### config.mk
export PLATFORM = ihp-sg13g2
export DESIGN_NAME = result_frame_tx_flat
export DESIGN_NICKNAME = d
export VERILOG_FILES = /design/src/rtl/result_frame_tx_if.sv /design/src/rtl/result_frame_tx.sv /design/src/flat_wrapper.sv
export SDC_FILE = /design/constraint.sdc
export NUM_CORES = 1
export LEC_CHECK = 0
export BUFFER_PORTS_ARGS = -buffer_cell sg13g2_buf_2
export CAP_MARGIN = 15
export CORE_AREA = 24 24 126 129
export DETAILED_ROUTE_END_ITERATION = 8
export DIE_AREA = 0 0 150 153
export PLACE_DENSITY_LB_ADDON = 0.08
export REMOVE_ABC_BUFFERS = 1
export SLEW_MARGIN = 20
export SYNTH_ARGS = -nofsm -noshare
export SYNTH_HDL_FRONTEND = slang
export SYNTH_SLANG_ARGS = --single-unit
### constraint.sdc
create_clock -name CLK -period 1.1 [get_ports CLK]
set_input_delay 0.11 -clock CLK [delete_from_list [all_inputs] [get_ports CLK]]
set_output_delay 0.11 -clock CLK [all_outputs]
set_load 0.005 [all_outputs]
### src/rtl/result_frame_tx_if.sv
// result_frame_tx_if: result inputs, control strobes and serial status of the frame transmitter
interface result_frame_tx_if;
  logic       clear;
  logic       send;
  logic [7:0] digit0;
  logic [7:0] digit1;
  logic [7:0] count1;
  logic [7:0] count0;
  logic       warning;
  logic       selection;
  logic       mode;
  logic       tx;
  logic       busy;
  logic       done;
  logic       overrun;
  modport master (
    output clear, send, digit0, digit1, count1, count0, warning, selection, mode,
    input  tx, busy, done, overrun
  );
  modport slave (
    input  clear, send, digit0, digit1, count1, count0, warning, selection, mode,
    output tx, busy, done, overrun
  );
endinterface

### src/rtl/result_frame_tx.sv
// result_frame_tx: snapshots classifier results and ships them as a 6-byte 8N1 UART frame
module result_frame_tx #(
  parameter int         CLKS_PER_BIT = 16,
  parameter logic [7:0] HEADER       = 8'hA5
) (
  input logic              CLK,
  input logic              RST_N,
  result_frame_tx_if.slave bus
);
  localparam int CW = $clog2(CLKS_PER_BIT);
  localparam logic [CW-1:0] LAST = CW'(CLKS_PER_BIT - 1);
  typedef enum logic [1:0] {IDLE, START, DATA, STOP} state_t;
  state_t          state;
  logic [CW-1:0]   cnt;
  logic [2:0]      bit_idx;
  logic [2:0]      byte_idx;
  logic [5:0][7:0] shadow;
  logic [7:0]      b1;
  logic [7:0]      b4;
  logic            tick;
  always_comb begin
    b1   = {5'b0, bus.selection, bus.mode, bus.warning};
    b4   = {bus.count1[3:0], bus.count0[3:0]};
    tick = cnt == LAST;
  end
  always_ff @(posedge CLK or negedge RST_N) begin
    if (!RST_N) begin
      state       <= IDLE;
      cnt         <= '0;
      bit_idx     <= '0;
      byte_idx    <= '0;
      shadow      <= '0;
      bus.tx      <= 1'b1;
      bus.busy    <= 1'b0;
      bus.done    <= 1'b0;
      bus.overrun <= 1'b0;
    end else if (bus.clear) begin
      state       <= IDLE;
      cnt         <= '0;
      bit_idx     <= '0;
      byte_idx    <= '0;
      bus.tx      <= 1'b1;
      bus.busy    <= 1'b0;
      bus.done    <= 1'b0;
      bus.overrun <= 1'b0;
    end else begin
      bus.done <= 1'b0;
      cnt      <= (tick || state == IDLE) ? '0 : cnt + 1'b1;
      if (bus.send && bus.busy) bus.overrun <= 1'b1;
      case (state)
        IDLE: if (bus.send) begin
          // checksum is taken from the same snapshot that is latched
          shadow   <= {HEADER ^ b1 ^ bus.digit0 ^ bus.digit1 ^ b4, b4, bus.digit1, bus.digit0, b1, HEADER};
          byte_idx <= '0;
          state    <= START;
          bus.tx   <= 1'b0;
          bus.busy <= 1'b1;
        end
        START: if (tick) begin
          state   <= DATA;
          bit_idx <= '0;
          bus.tx  <= shadow[byte_idx][0];
        end
        DATA: if (tick) begin
          bit_idx <= bit_idx + 3'd1;
          state   <= bit_idx == 3'd7 ? STOP : DATA;
          bus.tx  <= bit_idx == 3'd7 ? 1'b1 : shadow[byte_idx][bit_idx + 3'd1];
        end
        STOP: if (tick) begin
          if (byte_idx < 3'd5) begin
            byte_idx <= byte_idx + 3'd1;
            state    <= START;
            bus.tx   <= 1'b0;
          end else begin
            byte_idx <= '0;
            state    <= IDLE;
            bus.busy <= 1'b0;
            bus.done <= 1'b1;
          end
        end
        default: state <= IDLE;
      endcase
    end
  end
endmodule

### src/flat_wrapper.sv
// flat-port wrapper written by rule: the top's interface ports become plain ports
module result_frame_tx_flat 
#(
  parameter int         CLKS_PER_BIT = 16,
  parameter logic [7:0] HEADER       = 8'hA5
)
  (CLK, RST_N, bus_clear, bus_send, bus_digit0, bus_digit1, bus_count1, bus_count0, bus_warning, bus_selection, bus_mode, bus_tx, bus_busy, bus_done, bus_overrun);
  result_frame_tx_if bus_i ();
  input logic CLK;
  input logic RST_N;
  input wire logic [$bits(bus_i.clear)-1:0] bus_clear;
  input wire logic [$bits(bus_i.send)-1:0] bus_send;
  input wire logic [$bits(bus_i.digit0)-1:0] bus_digit0;
  input wire logic [$bits(bus_i.digit1)-1:0] bus_digit1;
  input wire logic [$bits(bus_i.count1)-1:0] bus_count1;
  input wire logic [$bits(bus_i.count0)-1:0] bus_count0;
  input wire logic [$bits(bus_i.warning)-1:0] bus_warning;
  input wire logic [$bits(bus_i.selection)-1:0] bus_selection;
  input wire logic [$bits(bus_i.mode)-1:0] bus_mode;
  output wire logic [$bits(bus_i.tx)-1:0] bus_tx;
  output wire logic [$bits(bus_i.busy)-1:0] bus_busy;
  output wire logic [$bits(bus_i.done)-1:0] bus_done;
  output wire logic [$bits(bus_i.overrun)-1:0] bus_overrun;
  assign bus_i.clear = bus_clear;
  assign bus_i.send = bus_send;
  assign bus_i.digit0 = bus_digit0;
  assign bus_i.digit1 = bus_digit1;
  assign bus_i.count1 = bus_count1;
  assign bus_i.count0 = bus_count0;
  assign bus_i.warning = bus_warning;
  assign bus_i.selection = bus_selection;
  assign bus_i.mode = bus_mode;
  assign bus_tx = bus_i.tx;
  assign bus_busy = bus_i.busy;
  assign bus_done = bus_i.done;
  assign bus_overrun = bus_i.overrun;
  result_frame_tx #(.CLKS_PER_BIT(CLKS_PER_BIT), .HEADER(HEADER)) u_core (.CLK(CLK), .RST_N(RST_N), .bus(bus_i));
endmodule
==> impl_metrics.tcl, run 1 <==
set metrics [dict create \
    status "complete, but fails checks" \
    violations "setup timing" \
    place.port_buffers 34 \
    number_of_drc_violations_after_detailed_routing 0 \
    report.final.setup_viol 1 \
    tightest_slew_ns 0.220 \
    startpoint_type "flip-flop" \
    place_congestion 0.469 \
    placement.cell_area_sq_um 5610 \
    drc_violation_total_after_the_first_tritonroute_iteration 76 \
    total_track_usage 0.0550 \
    cts.clk_slew.worst_paths_ns 0.05 \
    pins_over_their_fanout_limit 0 \
    detail_route.wirelength_microns 8770 \
    detail-route-antenna-nets 0 \
    h_tree_lvls 3 \
    path_max_fanout 3 \
    initial_core_util 0.488 \
    min_hold_slack_ns 0.0445 \
    worstPathCellList "buf_2 -> mux2_1 -> a221oi_1 -> a22oi_1 -> a221oi_1 -> o21ai_1 -> a21oi_1" \
    io_pins 43 \
    first_global_vias 2325 \
    ys_ff_latch 52 \
    dp_wirelength_microns 6840 \
    final_net_count 389 \
    timing.final.crit_period_ns 1.13 \
    synth_area_sq_um 5070 \
    drt-vias-per-instance 5.99 \
    synthCells 265 \
    power.clock.fraction 0.176 \
    vdd.ir_drop.worst_v 0.00559 \
    tapcell.inserted 0 \
    ys_seq_area_frac 0.502 \
    grt_setup_unrepaired "yes" \
    share_seq_of_total_power 0.725 \
    final.setup_skew_ns 0.00785 \
    leakage_nw 315 \
    power_per_cell_area_nw_per_um2 701 \
    arrival_ns 1.24 \
    critical_path_buf_inv_count 1 \
    p_comb_frac 0.099 \
    overall_die_height_microns 153 \
    width_of_the_die_microns 150 \
    cap_violations 0 \
    grt_pass1_wl_microns 14300 \
    avg_synthesized_cell_area_sq_um 19.1 \
    dr.pass1.iters 4 \
    hold_path_class "primary input to flip-flop" \
    period_share 1.02 \
    clock_path_buffers 2 \
    max_slew_margin 0.912 \
    grt_overflow_total 0 \
    sw_frac_of_total 0.162 \
    num_rows 27 \
    clock_latency_ns 0.24 \
    hold_violations 0 \
    fp.dieArea_sq_um 23000 \
    timing.critical_path.to_type "flip-flop" \
    post_route_cells_drive_above_1_share 0.205 \
    cts_hold_repair.buffers 0 \
    critPathKind "flip-flop to flip-flop" \
    cts_tree "done" \
    maxClockFrequency_mhz 888 \
    critical-path-slowest-cell "sg13g2_dfrbpq_2" \
    critical-path-top-delay-family "compound AO/OA/AOI/OAI gates" \
    n_antenna_cell 0 \
    numCtsBuffers 9 \
    setup_slack_ns -0.0257 \
    areaGrowthSynthToFinish_pct 14.8 \
    yosys_warnings 1 \
    crit_path_frequent_cell "sg13g2_a221oi_1" \
    internal_power_consumption_mw 3.42 \
    cts_root_buffer "sg13g2_buf_4" \
    postLayoutCellArea_sq_um 5820 \
    cts_sinks 52 \
    critical_path.max_stage_delay_ns 0.20 \
    switching_power_mw 0.662 \
    core_area_sq_um 10400 \
    antenna_found_initial 0 \
    data_required_time_of_the_worst_path_ns 1.22 \
    yosys_cell_types 29 \
    detailroute.via_count 2108 \
    avgRoutedWirePerCell_microns 24.9 \
    utilization 0.561 \
    slew_viol_final 0 \
    grt_max_degree 9 \
]
==> cells in the final DEF, fill, tap and decap left out, types with 11 or more instances in the layout <==
cell type        instances
sg13g2_mux2_1           44
sg13g2_inv_1            12
sg13g2_xnor2_1          17
sg13g2_buf_1            35
sg13g2_nor2_1           16
sg13g2_o21ai_1          23
sg13g2_nand2_1          19
sg13g2_dfrbpq_1         50
sg13g2_buf_2            48
sg13g2_buf_4            12
sg13g2_a21oi_1          11
==> synthesized netlist by cell type (all sizes together) <==
library cell   n  area, sq um
a221oi         5         72.6
xnor2         17          247
a22oi          8         86.8
nand3b         2         25.4
or3            1         12.7
xor2           6         87.1
nand3          3         27.2
nor4           1         10.9
nor2          18          131
nor2b          4         39.9
nand2b         7         63.5
or2            3         29.0
nand2         20          145
nor3           8         72.6
a21oi         11         99.8
and3           1         12.7
buf           15          227
inv            8         43.5
and2           3         27.2
nand4          4         43.5
dfrbpq        52         2550
o21ai         23          209
mux2          44          798
a21o           1         12.7
==> worst paths after layout <==
kind                                    start                  to  slack [ns]  cells after the start
max                        u_core.byte_idx[0]       u_core.bus.tx       -0.03                      7
min                                 bus_clear     u_core.state[1]        0.04                      2
max reg2reg                u_core.byte_idx[0]       u_core.bus.tx       -0.03                      7
min reg2reg                 u_core.shadow[44]   u_core.shadow[44]        0.28                      2
max in group asynchronous               RST_N  u_core.byte_idx[0]        0.69                      2
min in group asynchronous               RST_N   u_core.shadow[42]        0.12                      1
==> metrics by stage <==
stage / total power, mW / std cells / TNS [ns] / worst slack [ns]
2_1_floorplan: 3.23 / 250 / -34.28 / -0.937
3_3_place_gp: 3.39 / 336 / -0.0494 / -0.0232
3_5_place_dp: 3.40 / 336 / -0.0549 / -0.0471
4_1_cts: 4.12 / 350 / -0.0396 / -0.0396
5_1_grt: 4.25 / 352 / -0.510 / -0.106
6_report: 4.08 / 352 / -0.0257 / -0.0257
==> layer usage <==
metal	vias to the layer above	wire (microns)	GRT usage
Metal3	34	3830	0.0876
Metal4	0	178	0
Metal5	-	0	0
Metal1	1142	-	-
Metal2	932	4770	0.137
==> registers in the layout, indices dropped and copies added, names as in the netlist, 2 cells and up <==
name and cells:
u_core.byte_idx 3, u_core.cnt 4, u_core.state 2, u_core.bit_idx 3
u_core.shadow 36
==> power by group through the flow <==
stage	Clock [mW]	Sequential [mW]	Combinational, mW
3_3_place_gp	0	3.00	0.397
4_1_cts	0.749	2.96	0.407
5_1_grt	0.817	2.99	0.451
2_1_floorplan	0	2.96	0.273
6_report	0.719	2.96	0.404
3_5_place_dp	0	3.00	0.402
==> cell families (layout without fill, tap and decap cells) <==
family	after synthesis	in the layout	share of synthesized area
AO/OA/AOI/OAI	48	48	0.0948
XOR/XNOR	23	23	0.0658
buffers and inverters	23	110	0.0533
flip-flops	52	52	0.502
multiplexers	44	44	0.157
AND/OR/NAND/NOR	75	75	0.126
==> cell type report <==
class / count / area (sq um)
inverter: 8 / 43.5
fill: 582 / 4560
sequential: 52 / 2550
clock inverter: 4 / 21.8
multi-input combinational: 190 / 2270
clock buffer: 9 / 131
timing repair buffer: 89 / 804
==> timing repair <==
| action | CTS | global route |
|---|---|---|
| cloned | 0 | 0 |
| pin swaps | 6 | 7 |
| setup endpoints to repair | 10 | 22 |
| setup buffers | 1 | 2 |
| gates resized for setup | 2 | 10 |
Power figures use the tool's default switching activity.
==> inputs of run 2 (changes only) <==
Settings changed: RECOVER_POWER from default to 25.
==> impl_metrics.tcl, run 2 (synthesis gave the netlist of run 1 again) <==
set metrics [dict create \
    drc_violation_total_after_the_first_tritonroute_iteration 74 \
    arrival_ns 1.24 \
    post_route_cells_drive_above_1_share 0.199 \
    utilization 0.559 \
    overall_die_height_microns 153 \
    top_regs "u_core.shadow x36, u_core.cnt x4" \
    hold_path_class "primary input to flip-flop" \
    maxClockFrequency_mhz 888 \
    leakage_nw 315 \
    seq_area_sq_um 2550 \
    period_share 1.02 \
    pre_cts_worst_setup_slack_ns -0.0471 \
    detailroute.via_count 2104 \
    final.setup_skew_ns 0.00790 \
    vdd.ir_drop.worst_v 0.00559 \
    report.final.setup_viol 1 \
    critical-path-top-delay-family "compound AO/OA/AOI/OAI gates" \
    fill_cell_instance_count_of_the_final_layout 585 \
    detail-route-antenna-nets 0 \
    number_of_flip_flops_under_the_largest_register_name 36 \
    width_of_the_die_microns 150 \
    n_antenna_cell 0 \
    clock_latency_ns 0.24 \
    areaGrowthSynthToFinish_pct 14.5 \
    tapcell.inserted 0 \
    cts_root_buffer "sg13g2_buf_4" \
    crit_path_frequent_cell "sg13g2_a221oi_1" \
    final_net_count 389 \
    register_ranked_first_by_flip_flop_count "u_core.shadow" \
    detail_route.wirelength_microns 8760 \
    data_required_time_of_the_worst_path_ns 1.22 \
    first_global_vias 2325 \
    critical_path_buf_inv_count 1 \
    cts_tree "done" \
    setup_total_negative_slack_ns -0.0259 \
    status "complete, but fails checks" \
    place.port_buffers 34 \
    place_congestion 0.469 \
    min_hold_slack_ns 0.0428 \
    cts.clk_slew.worst_paths_ns 0.05 \
    grt_pass1_wl_microns 14300 \
    critical-path-slowest-cell "sg13g2_dfrbpq_2" \
    cts_hold_repair.buffers 0 \
    total_track_usage 0.0550 \
    layout.cells.most_common "sg13g2_dfrbpq_1" \
    io_pins 43 \
    postLayoutCellArea_sq_um 5800 \
    dpl.cell_count 336 \
    placement.cell_area_sq_um 5610 \
    critPathKind "flip-flop to flip-flop" \
    startpoint_type "flip-flop" \
    dp_wirelength_microns 6840 \
    timing.critical_path.to_type "flip-flop" \
    grt_setup_unrepaired "yes" \
    drt-vias-per-instance 5.98 \
    fp.dieArea_sq_um 23000 \
    power_per_cell_area_nw_per_um2 703 \
    avgRoutedWirePerCell_microns 24.9 \
    critical_path.max_stage_delay_ns 0.20 \
    path_max_fanout 3 \
    core_area_sq_um 10400 \
    initial_core_util 0.488 \
    setup_slack_ns -0.0259 \
    hold_violations 0 \
    timing.final.crit_period_ns 1.13 \
    violations "setup timing" \
    cap_violations 0 \
    num_rows 27 \
    grt_overflow_total 0 \
    max_slew_margin 0.912 \
    most-common-layout-cells "sg13g2_dfrbpq_1, sg13g2_buf_2, sg13g2_mux2_1" \
    slew_viol_final 0 \
    antenna_found_initial 0 \
    pins_over_their_fanout_limit 0 \
    tightest_slew_ns 0.221 \
    grt_max_degree 9 \
    cts_sinks 52 \
    worstPathCellList "buf_2 -> mux2_1 -> a221oi_1 -> a22oi_1 -> a221oi_1 -> o21ai_1 -> a21oi_1" \
    clock_path_buffers 2 \
    h_tree_lvls 3 \
    multi_input_area_sq_um 2270 \
    dr.pass1.iters 6 \
    power.total_mw 4.08 \
    numCtsBuffers 9 \
    final_cell_count_no_fill 352 \
    number_of_drc_violations_after_detailed_routing 0 \
]
-- run 2: power breakdown --
group          internal (mW)  switching (mW)
sequential              2.86          0.0981
combinational          0.243           0.158
clock                  0.313           0.406
total                   3.42           0.662
-- run 2: final cells by class --
cell class,count,area share
multi-input combinational,190,0.391
inverter,8,0.00750
timing repair buffer,89,0.135
clock buffer,9,0.0225
sequential,52,0.440
clock inverter,4,0.00375
-- run 2: worst paths after layout --
path                                      end          startpoint  cells after the start  slack, ns
min in group asynchronous   u_core.shadow[42]               RST_N                      1       0.19
max                             u_core.bus.tx  u_core.byte_idx[0]                      7      -0.03
min reg2reg                u_core.bus.overrun  u_core.bus.overrun                      2       0.28
min                           u_core.state[1]           bus_clear                      2       0.04
max reg2reg                     u_core.bus.tx  u_core.byte_idx[0]                      7      -0.03
max in group asynchronous   u_core.shadow[24]               RST_N                      3       0.45
-- run 2: routing by layer --
layer / vias to the layer above / GRT usage / routed length (microns)
Metal5: - / 0 / 0
Metal4: 0 / 0 / 231
Metal3: 36 / 0.0876 / 3800
Metal2: 926 / 0.137 / 4730
Metal1: 1142 / - / -
-- run 2: timing repair --
action / CTS / global route
pin swaps: 6 / 7
setup buffers: 1 / 2
resized for setup: 2 / 10
endpoints found under the setup margin: 10 / 22
==> inputs of run 3 (changes only) <==
Settings changed: CORE_AREA 24 24 126 129 to 24 24 156 107, DIE_AREA 0 0 150 153 to 0 0 180 131.
==> impl_metrics.tcl, run 3 (synthesis gave the netlist of run 1 again) <==
set metrics [dict create \
    status "complete, but fails checks" \
    violations "setup timing" \
    initial_core_util 0.484 \
    timing.critical_path.to_type "flip-flop" \
    report.final.setup_viol 1 \
    hold_path_class "primary input to flip-flop" \
    path_max_fanout 6 \
    cap_violations 0 \
    total_track_usage 0.0496 \
    io_pins 43 \
    width_of_the_die_microns 180 \
    wl_metal3_microns 4510 \
    dpl.cell_count 326 \
    worst_setup_slack_for_register_to_register_paths_ns -0.003 \
    multi_input_area_sq_um 2260 \
    register_ranked_first_by_flip_flop_count "u_core.shadow" \
    final_cell_count_no_fill 345 \
    cts.clk_slew.worst_paths_ns 0.06 \
    grt_pass1_wl_microns 13400 \
    clock_path_buffers 2 \
    hold_violations 0 \
    tapcell.inserted 0 \
    detail-route-antenna-nets 0 \
    grt_setup_unrepaired "yes" \
    drt-metal2-wl_microns 3960 \
    utilization 0.553 \
    dp_wirelength_microns 6790 \
    arrival_ns 1.23 \
    place.port_buffers 34 \
    drt-vias-per-instance 6.08 \
    detailroute.via_count 2099 \
    final.setup_skew_ns 0.0121 \
    dr_wl_metal4_microns 124 \
    cts_root_buffer "sg13g2_buf_4" \
    most-common-layout-cells "sg13g2_dfrbpq_1, sg13g2_mux2_1, sg13g2_buf_2" \
    grt_max_degree 9 \
    detail_route.wirelength_microns 8600 \
    max_slew_margin 0.919 \
    power_per_cell_area_nw_per_um2 702 \
    areaGrowthSynthToFinish_pct 14.3 \
    clock_latency_ns 0.24 \
    dr.pass1.iters 4 \
    grt_overflow_total 0 \
    antenna_found_initial 0 \
    worst_r2r_src "u_core.byte_idx[0]" \
    pins_over_their_fanout_limit 0 \
    numCtsBuffers 9 \
    leakage_nw 326 \
    num_rows 21 \
    fill_cell_instance_count_of_the_final_layout 581 \
    critPathKind "flip-flop to flip-flop" \
    core_area_sq_um 10500 \
    setup_slack_ns -0.00263 \
    layout.cells.most_common "sg13g2_dfrbpq_1" \
    maxClockFrequency_mhz 907 \
    top_regs "u_core.shadow x36, u_core.cnt x4" \
    rr_endpoint "u_core.bus.tx" \
    seq_area_sq_um 2550 \
    placement.cell_area_sq_um 5580 \
    setup.worst_path.start "u_core.byte_idx[0]" \
    reg2reg_depth 7 \
    overall_die_height_microns 131 \
    n_antenna_cell 0 \
    period_share 1.00 \
    postLayoutCellArea_sq_um 5800 \
    power.total_mw 4.07 \
    first_global_vias 2202 \
    number_of_drc_violations_after_detailed_routing 0 \
    tightest_slew_ns 0.203 \
    startpoint_type "flip-flop" \
    post_route_cells_drive_above_1_share 0.188 \
    data_required_time_of_the_worst_path_ns 1.22 \
    setup_total_negative_slack_ns -0.00263 \
    avgRoutedWirePerCell_microns 24.9 \
    cts_tree "done" \
    number_of_flip_flops_under_the_largest_register_name 36 \
    vdd.ir_drop.worst_v 0.00626 \
    drc_violation_total_after_the_first_tritonroute_iteration 79 \
    timing.final.crit_period_ns 1.10 \
    cp-endpoint "u_core.bus.tx" \
    place_congestion 0.482 \
    cts_sinks 52 \
    h_tree_lvls 3 \
    final_net_count 382 \
    slew_viol_final 0 \
    fp.dieArea_sq_um 23600 \
]
## run 3: cell types whose count changed in the layout (fill, tap and decap cells not counted), sizes merged
cell / before / now
buf: 98 / 90
dlygate4sd3: 0 / 1
## run 3: worst min path at each step
stage	start	to	cells after the start
after global routing	bus_warning	u_core.shadow[8]	2
final	bus_warning	u_core.shadow[8]	2
after CTS	bus_digit0[1]	u_core.shadow[17]	2
after detailed placement	bus_clear	u_core.bus.overrun	2
after floorplan	bus_clear	u_core.bit_idx[1]	1
after global placement	bus_clear	u_core.bus.overrun	2
## run 3: cell type report
type                            instances  share of cell area
Sequential cell                        52               0.440
Inverter                                8             0.00751
Clock buffer                            9              0.0225
Clock inverter                          4             0.00375
Timing Repair Buffer                   82               0.136
Multi-Input combinational cell        190               0.390
## run 3: critical path, cell delays in order, from the launching register on
cell             delay, ns
sg13g2_dfrbpq_2       0.20
sg13g2_buf_4          0.11
sg13g2_mux2_1         0.16
sg13g2_a22oi_1        0.11
sg13g2_o21ai_1        0.09
sg13g2_a221oi_1       0.17
sg13g2_o21ai_1        0.08
sg13g2_a21oi_1        0.06
## run 3: per-stage QoR
step	worst slack [ns]	hold WS, ns
after floorplan	-0.937	0.163
after global placement	-0.0412	0.255
after detailed placement	-0.0536	0.260
after CTS	-0.0212	0.0601
after global routing	-0.0835	0.0440
final	-0.00263	0.0716
## run 3: timing repair
action,CTS,global route
resized for setup,1,4
setup buffers,2,3
pin swaps,5,3
hold buffers,1,0
endpoints found under the hold margin,1,0
endpoints found under the setup margin,1,36
## run 3: routing by layer
metal   vias to the layer above  GRT usage  share of wire
Metal5                        -          0        0.00023
Metal4                        2          0          0.014
Metal3                       29     0.0939           0.52
Metal2                      942      0.105           0.46
Metal1                     1126          -              -
## run 3: where the power goes
group / switching [mW] / internal [mW]
Clock: 0.402 / 0.312
Combinational: 0.155 / 0.241
Sequential: 0.0969 / 2.86
